### config.mk
export PLATFORM = ihp-sg13g2
export DESIGN_NAME = multi_level_clock_gen_flat
export DESIGN_NICKNAME = d
export VERILOG_FILES = /design/src/rtl/multi_level_clock_gen_if.sv /design/src/rtl/multi_level_clock_gen.sv /design/src/flat_wrapper.sv
export SDC_FILE = /design/constraint.sdc
export NUM_CORES = 1
export LEC_CHECK = 0
export ABC_CLOCK_PERIOD_IN_PS = 1600
export BUFFER_PORTS_ARGS = -buffer_cell sg13g2_buf_2
export CAP_MARGIN = 20
export CORE_MARGIN = 20
export CORE_UTILIZATION = 25
export CTS_CLUSTER_DIAMETER = 50
export CTS_CLUSTER_SIZE = 6
export DETAILED_ROUTE_END_ITERATION = 6
export PLACE_DENSITY = 0.41
export SYNTH_ARGS = -nofsm -noshare
export SYNTH_HDL_FRONTEND = slang
export SYNTH_SLANG_ARGS = --single-unit
export TNS_END_PERCENT = 20
### constraint.sdc
create_clock -name CLK -period 1.6 [get_ports CLK]
set_input_delay 0.08 -clock CLK [delete_from_list [all_inputs] [get_ports CLK]]
set_output_delay 0.08 -clock CLK [all_outputs]
set_load 0.01 [all_outputs]
### src/rtl/multi_level_clock_gen_if.sv
// Control and strobe bundle for the multi-channel low/high clock generator.
// The level field for channel i is level[i*LEVEL_W +: LEVEL_W].
interface multi_level_clock_gen_if #(
  parameter int N_CH    = 2,
  parameter int LEVEL_W = 3
);
  logic [N_CH-1:0]         en;
  logic [N_CH-1:0]         mode;
  logic [N_CH-1:0]         trig;
  logic [N_CH*LEVEL_W-1:0] level;
  logic [N_CH-1:0]         CLKOUT;
  logic [N_CH-1:0]         rise;
  logic [N_CH-1:0]         done;

  modport master (
    output en, mode, trig, level,
    input  CLKOUT, rise, done
  );

  modport slave (
    input  en, mode, trig, level,
    output CLKOUT, rise, done
  );
endinterface

### src/rtl/multi_level_clock_gen.sv
// N independent channels, each producing a fixed low phase followed by a
// level-scaled high phase, in continuous or single-shot mode.
//
// state   | meaning
// IDLE    | CLKOUT=0, waiting for en (continuous) or en+trig (single-shot)
// LOW     | CLKOUT=0, counting LOW_CYCLES; en=0 aborts to IDLE
// HIGH    | CLKOUT=1, counting (lvl_q+1)*HIGH_STEP; always runs to completion
module multi_level_clock_gen #(
  parameter int N_CH       = 2,
  parameter int LEVEL_W    = 3,
  parameter int LOW_CYCLES = 30,
  parameter int HIGH_STEP  = 11
) (
  input logic                      CLK,
  input logic                      RST,
  multi_level_clock_gen_if.slave   bus
);

  localparam int HIGH_MAX = (2 ** LEVEL_W) * HIGH_STEP;
  localparam int CNT_MAX  = (LOW_CYCLES > HIGH_MAX) ? LOW_CYCLES : HIGH_MAX;
  localparam int CNT_W    = $clog2(CNT_MAX + 1);

  localparam logic [CNT_W-1:0] LOW_LAST  = CNT_W'(LOW_CYCLES - 1);
  localparam logic [CNT_W-1:0] STEP      = CNT_W'(HIGH_STEP);
  localparam logic [CNT_W-1:0] CNT_ONE   = CNT_W'(1);

  localparam logic [1:0] ST_IDLE = 2'd0;
  localparam logic [1:0] ST_LOW  = 2'd1;
  localparam logic [1:0] ST_HIGH = 2'd2;

  for (genvar i = 0; i < N_CH; i++) begin : g_ch
    logic [1:0]         state;
    logic [CNT_W-1:0]   cnt;
    logic [LEVEL_W-1:0] lvl_q;
    logic               clk_q;
    logic               rise_q;
    logic               done_q;
    logic [CNT_W-1:0]   high_last;

    // CNT_W always holds 2**LEVEL_W*HIGH_STEP, so this product cannot wrap.
    assign high_last = (CNT_W'(lvl_q) + CNT_ONE) * STEP - CNT_ONE;

    always_ff @(posedge CLK) begin
      if (RST) begin
        state  <= ST_IDLE;
        cnt    <= '0;
        lvl_q  <= '0;
        clk_q  <= 1'b0;
        rise_q <= 1'b0;
        done_q <= 1'b0;
      end else begin
        rise_q <= 1'b0;
        done_q <= 1'b0;
        case (state)
          ST_IDLE: begin
            if (bus.en[i] && (!bus.mode[i] || bus.trig[i])) begin
              state <= ST_LOW;
              cnt   <= '0;
            end
          end
          ST_LOW: begin
            if (!bus.en[i]) begin
              state <= ST_IDLE;
              cnt   <= '0;
            end else if (cnt == LOW_LAST) begin
              state  <= ST_HIGH;
              cnt    <= '0;
              lvl_q  <= bus.level[i*LEVEL_W +: LEVEL_W];
              clk_q  <= 1'b1;
              rise_q <= 1'b1;
            end else begin
              cnt <= cnt + CNT_ONE;
            end
          end
          ST_HIGH: begin
            if (cnt == high_last) begin
              clk_q <= 1'b0;
              cnt   <= '0;
              if (bus.mode[i]) begin
                state  <= ST_IDLE;
                done_q <= 1'b1;
              end else if (bus.en[i]) begin
                state <= ST_LOW;
              end else begin
                state <= ST_IDLE;
              end
            end else begin
              cnt <= cnt + CNT_ONE;
            end
          end
          default: begin
            state <= ST_IDLE;
            cnt   <= '0;
            clk_q <= 1'b0;
          end
        endcase
      end
    end

    assign bus.CLKOUT[i] = clk_q;
    assign bus.rise[i]   = rise_q;
    assign bus.done[i]   = done_q;
  end

endmodule

### src/flat_wrapper.sv
// flat-port wrapper written by rule: the top's interface ports become plain ports
module multi_level_clock_gen_flat 
#(
  parameter int N_CH       = 2,
  parameter int LEVEL_W    = 3,
  parameter int LOW_CYCLES = 30,
  parameter int HIGH_STEP  = 11
)
  (CLK, RST, bus_en, bus_mode, bus_trig, bus_level, bus_CLKOUT, bus_rise, bus_done);
  multi_level_clock_gen_if #(.N_CH(N_CH), .LEVEL_W(LEVEL_W)) bus_i ();
  input logic CLK;
  input logic RST;
  input wire logic [$bits(bus_i.en)-1:0] bus_en;
  input wire logic [$bits(bus_i.mode)-1:0] bus_mode;
  input wire logic [$bits(bus_i.trig)-1:0] bus_trig;
  input wire logic [$bits(bus_i.level)-1:0] bus_level;
  output wire logic [$bits(bus_i.CLKOUT)-1:0] bus_CLKOUT;
  output wire logic [$bits(bus_i.rise)-1:0] bus_rise;
  output wire logic [$bits(bus_i.done)-1:0] bus_done;
  assign bus_i.en = bus_en;
  assign bus_i.mode = bus_mode;
  assign bus_i.trig = bus_trig;
  assign bus_i.level = bus_level;
  assign bus_CLKOUT = bus_i.CLKOUT;
  assign bus_rise = bus_i.rise;
  assign bus_done = bus_i.done;
  multi_level_clock_gen #(.N_CH(N_CH), .LEVEL_W(LEVEL_W), .LOW_CYCLES(LOW_CYCLES), .HIGH_STEP(HIGH_STEP)) u_core (.CLK(CLK), .RST(RST), .bus(bus_i));
endmodule
==> results of run 1 <==
==> worst max-delay path by stage <==
stage,cells past startpoint,to
after floorplan,8,u_core.g_ch[0].state[0]$_SDFFE_PP0P_
after global placement,9,u_core.g_ch[0].cnt[4]$_SDFFE_PP0P_
after detailed placement,9,u_core.g_ch[0].cnt[4]$_SDFFE_PP0P_
after CTS,9,u_core.g_ch[0].cnt[4]$_SDFFE_PP0P_
after global routing,6,u_core.g_ch[1].cnt[4]$_SDFFE_PP0P_
final,9,u_core.g_ch[0].cnt[6]$_SDFFE_PP0P_
==> stage by stage <==
step / total power, W / std cells / worst slack [ns] / instance area, um2
floorplan: 0.00109 / 273 / 0.410 / 3920
global placement: 0.00112 / 294 / 0.102 / 4000
detailed placement: 0.00112 / 294 / 0.0759 / 4000
CTS: 0.00154 / 305 / 0.0592 / 4140
global route: 0.00158 / 306 / 0.0131 / 4150
finish: 0.00151 / 306 / 0.180 / 4150
==> registers in the layout, summed over array words and instances, names as in the netlist <==
| signal | flops |
|---|---|
| u_core.g_ch.clk_q | 2 |
| u_core.g_ch.cnt | 14 |
| u_core.g_ch.done_q | 2 |
| u_core.g_ch.lvl_q | 6 |
| u_core.g_ch.rise_q | 2 |
| u_core.g_ch.state | 4 |
==> logic make-up after synthesis <==
family	Yosys count	synth area share, %
simple gates	114	28.8
compound gates	44	13.0
buf+inv	32	8.57
flops	30	39.7
xor+xnor	15	5.87
mux	8	3.92
other cells	1	0.196
==> power by group through the flow <==
stage | Combinational, W | Clock [W] | Sequential, W
after floorplan | 0.0000502 | 0 | 0.00104
after global placement | 0.0000761 | 0 | 0.00104
after detailed placement | 0.0000756 | 0 | 0.00104
after CTS | 0.0000760 | 0.000431 | 0.00103
after global routing | 0.0000871 | 0.000463 | 0.00103
final | 0.0000753 | 0.000407 | 0.00103
==> Yosys cell counts (2+ instances only) <==
cell	count	share of area [%]
o21ai_1	9	2.2
and3_1	2	0.69
nand3_1	8	2.0
nand3b_1	5	1.7
mux2_1	8	3.9
nand2_1	8	1.6
a221oi_1	10	3.9
nor2_1	15	2.9
a22oi_1	7	2.0
and2_1	14	3.4
buf_8	5	3.2
a21o_1	4	1.4
nor2b_1	20	4.9
a21oi_1	14	3.4
dfrbpq_1	30	40
buf_4	4	1.6
nor4_1	8	2.3
xnor2_1	14	5.5
nand4_1	5	1.5
nand2b_1	16	3.9
or2_1	5	1.2
inv_1	14	2.1
buf_1	9	1.8
nor3_1	3	0.73
==> layout make-up <==
cell class | instances | area [um2]
inverter | 14 | 76.2
sequential | 30 | 1470
clock buffer | 9 | 131
tie | 30 | 218
fill | 989 | 10100
multi-input combinational | 181 | 1910
timing repair buffer | 40 | 330
clock inverter | 2 | 10.9
==> metal layers <==
layer / track usage, % / vias to the layer above
Metal1: - / 957
Metal2: 8.23 / 770
Metal3: 7.07 / 11
Metal4: 0 / 0
Metal5: 0 / -
==> repair_timing <==
item                       in CTS  in global routing
setup buffers                   0                  1
resized for setup               0                  1
setup endpoints to repair       0                 11
==> critical path: stages (launching register included) <==
cell and delay [ns]:
dfrbpq_1 0.23, buf_2 0.13, buf_1 0.07, and2_1 0.07, a221oi_1 0.12, a21oi_1 0.09, a22oi_1 0.18, o21ai_1 0.11
buf_2 0.11, a221oi_1 0.16
==> results.tsv, run 1 <==
metric	value	unit
CTS tree	built	
RSZ-0062 raised after global routing	false	
WL Metal2	3170	um
CP Capture Type	flip-flop	
R2R setup slack	0.18	ns
top sig layer	Metal4	
Net Sw Power	0.000250	W
Mapped Cells	244	
Seq/Total Area, Yosys	39.7	%
commonest cells after routing, fill and taps aside	tiehi (30), dfrbpq_1 (29), buf_2 (22)	
die width	162	um
gpl congestion	0.478	
Sequential Power Share	68.1	%
mean post-synth cell area	15.2	um2
fin util	29.2	%
Clock Root Buffer	buf_4	
Core ar.	0.0142	mm2
Distinct cells, synth	31	
ys flop type	dfrbpq_1	
Hold EP	u_core.g_ch[1].state[1]$_SDFFE_PP0P_	
layout cell share with drive strength beyond 1	11.4	%
worst hold slack	0.0461	ns
Layout area overhead	11.9	%
DRT Wirelength	6750	um
first-pass GRT wire length	11100	um
Worst Tran Pin Value	0.314	ns
Final ANT Viol Nets	0	
Worst Reg-to-Reg Cells	9	
max cap viols	0	
Pint	0.00126	W
crit path launch type	flip-flop	
via count	1738	
Max Fclk	704	MHz
LEAKAGE	637	nW
Hold Buf Count CTS	0	
Logic pwr share	5.0	%
Core Rows	31	
# IOs	20	
Tap Cells	0	
clk sinks	30	
Synth Register Bits	30	
Clk Latency, worst-skew pair	0.22	ns
Yosys warnings	1	
commonest non-fill, non-tap cell in the layout	tiehi	
Congestion Overflow GR	0	
Worst VDD drop	4360	uV
vias in the first global route	1935	
antenna violations before repair	0	
CP Max Fanout	7	
Initial DRC Count	88	
Fin. Hold Viols	0	
Vias/cell	5.68	
wire per inst	22.1	um
max-fanout violation count	0	
CTS Buf Count	9	
Clock Skew	0.00575	ns
DPL Wire Length	5050	um
hold_sp	RST	
Hold Path Class	in2reg	
period utilization	88.7	%
setup total negative slack	0	ns
clock slew at reported path FFs	0.04	ns
reg-to-reg startpoint	u_core.g_ch[0].lvl_q[0]$_SDFFE_PP0P_	
ant diodes	0	
largest net degree at the start of global routing	9	
GRT Total Usage	3.80	%
CP Data Required Time	1.68	ns
H-tree levels	3	
Post-route DRC	0	
Crit Path Class	reg2reg	
chip height	162	um
hold depth	2	
final slew viol count	0	
clock tree buffer depth	2	
Metal3 wire len	3540	um
Arr. time, crit path	1.50	ns
synthesized area	0.00371	mm2
number of nets in the layout	320	
critical path launch point	u_core.g_ch[0].lvl_q[0]$_SDFFE_PP0P_	
PwrDens	365	mW/mm2
final setup violation count	0	
first drt pass iteration count	4	
starting density of the core	26.0	%
Metal4 wire len	38	um
slew margin rel.	87.5	%
Die Area	0.0262	mm2
status	completed	
reg2reg end	u_core.g_ch[0].cnt[6]$_SDFFE_PP0P_	
IO Port Bufs	19	
Sw Share	16.5	%
clock share of power	26.9	%
post-route minimum period	1.42	ns
Note: power is estimated with default switching activity, not from simulation.
==> run 2: changes to the inputs <==
--- a/config.mk
+++ b/config.mk
@@ -14,6 +14,7 @@
 export CTS_CLUSTER_SIZE = 6
 export DETAILED_ROUTE_END_ITERATION = 6
 export PLACE_DENSITY = 0.41
+export SETUP_SLACK_MARGIN = 0.3
 export SYNTH_ARGS = -nofsm -noshare
 export SYNTH_HDL_FRONTEND = slang
 export SYNTH_SLANG_ARGS = --single-unit
==> results.tsv, run 2 (synthesis gave the netlist of run 1 again) <==
metric	value	unit	change
status	completed		
PwrDens	343	mW/mm2	-6.1%
CP Capture Type	flip-flop		
number of nets in the layout	341		+6.6%
Congestion Overflow GR	0		unchanged
max cap viols	0		unchanged
largest registers	u_core.g_ch.cnt (14), u_core.g_ch.lvl_q (6), u_core.g_ch.state (4)		
DRT Wirelength	7050	um	+4.4%
reg-to-reg startpoint	u_core.g_ch[0].lvl_q[0]$_SDFFE_PP0P_		
ant diodes	0		unchanged
crit-path max cell delay	0.22	ns	about the same
starting density of the core	26.0	%	unchanged
most frequent CP cell	a221oi_1		
first-pass GRT wire length	11300	um	+1.6%
crit path launch type	flip-flop		
Clock Skew	0.00548	ns	-0.000271 ns
Clk Latency, worst-skew pair	0.23	ns	about the same
Post-route DRC	0		unchanged
clock tree buffer depth	2		unchanged
reg2reg end	u_core.g_ch[0].cnt[6]$_SDFFE_PP0P_		
Core Rows	31		unchanged
vias in the first global route	1965		+1.6%
Tap Cells	0		unchanged
LEAKAGE	625	nW	-2.0%
clock slew at reported path FFs	0.04	ns	about the same
via count	1816		+4.5%
Crit Path Class	reg2reg		
Worst Tran Pin Value	0.236	ns	-0.0777 ns
H-tree levels	3		unchanged
RSZ-0062 raised after global routing	true		
wire per inst	21.6	um	-2.3%
Biggest register	u_core.g_ch.cnt		
Post-Place Cells	294		unchanged
final slew viol count	0		unchanged
antenna violations before repair	0		unchanged
CP Data Required Time	1.68	ns	about the same
layout cell share with drive strength beyond 1	16.8	%	+5.4 points
# IOs	20		unchanged
Fin. Hold Viols	0		unchanged
Max Fclk	772	MHz	+9.6%
DPL Wire Length	5050	um	unchanged
R2R setup slack	0.30	ns	+0.12 ns
fin util	31.2	%	+2.0 points
Layout area overhead	19.8	%	
hold depth	2		unchanged
commonest cells after routing, fill and taps aside	buf_1 (32), tiehi (30), buf_2 (24)		
post-route minimum period	1.30	ns	-0.125 ns
CP Max Fanout	6		-1
hold_sp	RST		
Total Power	0.00152	W	+0.43%
slowest stage cell on the critical path	dfrbpq_2		
worst path cell trace	buf_8, buf_1, and2_1, a221oi_1, a21oi_1, a22oi_1, o21ai_1, buf_2, a221oi_1		
IO Port Bufs	19		unchanged
chip height	162	um	unchanged
Die Area	0.0262	mm2	unchanged
gpl congestion	0.478		unchanged
max reg flops	14		unchanged
Arr. time, crit path	1.38	ns	-0.12 ns
GRT Total Usage	3.86	%	+0.057 points
CTS Buf Count	9		unchanged
Final ANT Viol Nets	0		unchanged
die width	162	um	unchanged
clk sinks	30		unchanged
Hold Path Class	in2reg		
Vias/cell	5.55		-2.2%
final setup violation count	0		unchanged
setup total negative slack	0	ns	unchanged
first drt pass iteration count	4		unchanged
commonest non-fill, non-tap cell in the layout	buf_1		
Hold EP	u_core.g_ch[1].state[1]$_SDFFE_PP0P_		
CTS tree	built		
Post-Layout Cell Count	327		+6.9%
Initial DRC Count	94		+6.8%
largest net degree at the start of global routing	9		unchanged
Core ar.	0.0142	mm2	unchanged
worst hold slack	0.0384	ns	-0.00762 ns
Worst VDD drop	4400	uV	+1.0%
Worst Reg-to-Reg Cells	9		unchanged
max-fanout violation count	0		unchanged
Clock Root Buffer	buf_4		
period utilization	80.9	%	-7.8 points
slew margin rel.	90.6	%	+3.1 points
==> run 2: changes by cell type in the layout (fill, tap and decap cells not counted), sizes merged <==
cell / change
buf: +21
==> run 2: power by group <==
part	internal, W	switching [W]
registers	0.00102	0.00000857
clock network	0.000209	0.000200
logic	0.0000324	0.0000455
total	0.00127	0.000254
==> run 2: cell type report <==
cell class	count	area (um2)
clock buffer	9	131
tie	30	218
inverter	14	76.2
timing repair buffer	61	568
fill	976	9790
sequential	30	1490
multi-input combinational	181	1950
clock inverter	2	10.9
==> run 2: routing by layer <==
| layer | up-vias | wire [um] | GRT usage (%) |
|---|---|---|---|
| Metal1 | 998 | - | - |
| Metal2 | 801 | 3340 | 8.31 |
| Metal3 | 15 | 3640 | 7.20 |
| Metal4 | 2 | 55 | 0 |
| Metal5 | - | 16 | 0 |
==> run 2: worst max path at each step <==
stage	from	end	slack [ns]	cells after the start
2_1_floorplan	u_core.g_ch[0].lvl_q[0]$_SDFFE_PP0P_	u_core.g_ch[0].state[0]$_SDFFE_PP0P_	0.41	8
3_3_place_gp	u_core.g_ch[0].lvl_q[0]$_SDFFE_PP0P_	u_core.g_ch[0].cnt[4]$_SDFFE_PP0P_	0.10	9
3_5_place_dp	u_core.g_ch[0].lvl_q[0]$_SDFFE_PP0P_	u_core.g_ch[0].cnt[4]$_SDFFE_PP0P_	0.08	9
4_1_cts	u_core.g_ch[1].cnt[2]$_SDFFE_PP0P_	u_core.g_ch[1].lvl_q[1]$_SDFFE_PP0P_	0.28	6
5_1_grt	u_core.g_ch[0].cnt[2]$_SDFFE_PP0P_	u_core.g_ch[0].lvl_q[0]$_SDFFE_PP0P_	0.15	5
6_report	u_core.g_ch[0].lvl_q[0]$_SDFFE_PP0P_	u_core.g_ch[0].cnt[6]$_SDFFE_PP0P_	0.30	9
==> run 2: worst max-delay path: cells and delay by family, from the launching register on <==
family	cells	cell delay (ns)
AOI/OAI and AO/OA	5	0.61
and+or+nand+nor	1	0.07
DFF	1	0.22
buffers and inverters	3	0.26
==> run 2: what timing repair did <==
item / in CTS / in global routing
setup buffers: 8 / 14
pin swaps: 6 / 11
hold buffers: 0 / 0
gates resized for setup: 6 / 18
endpoints found under the setup margin: 24 / 27
==> run 2: per-stage QoR <==
stage | cell area (um2) | setup slack (ns)
floorplan | 3920 | 0.410
global placement | 4000 | 0.102
detailed placement | 4000 | 0.0759
CTS | 4230 | 0.281
global route | 4440 | 0.153
finish | 4440 | 0.305
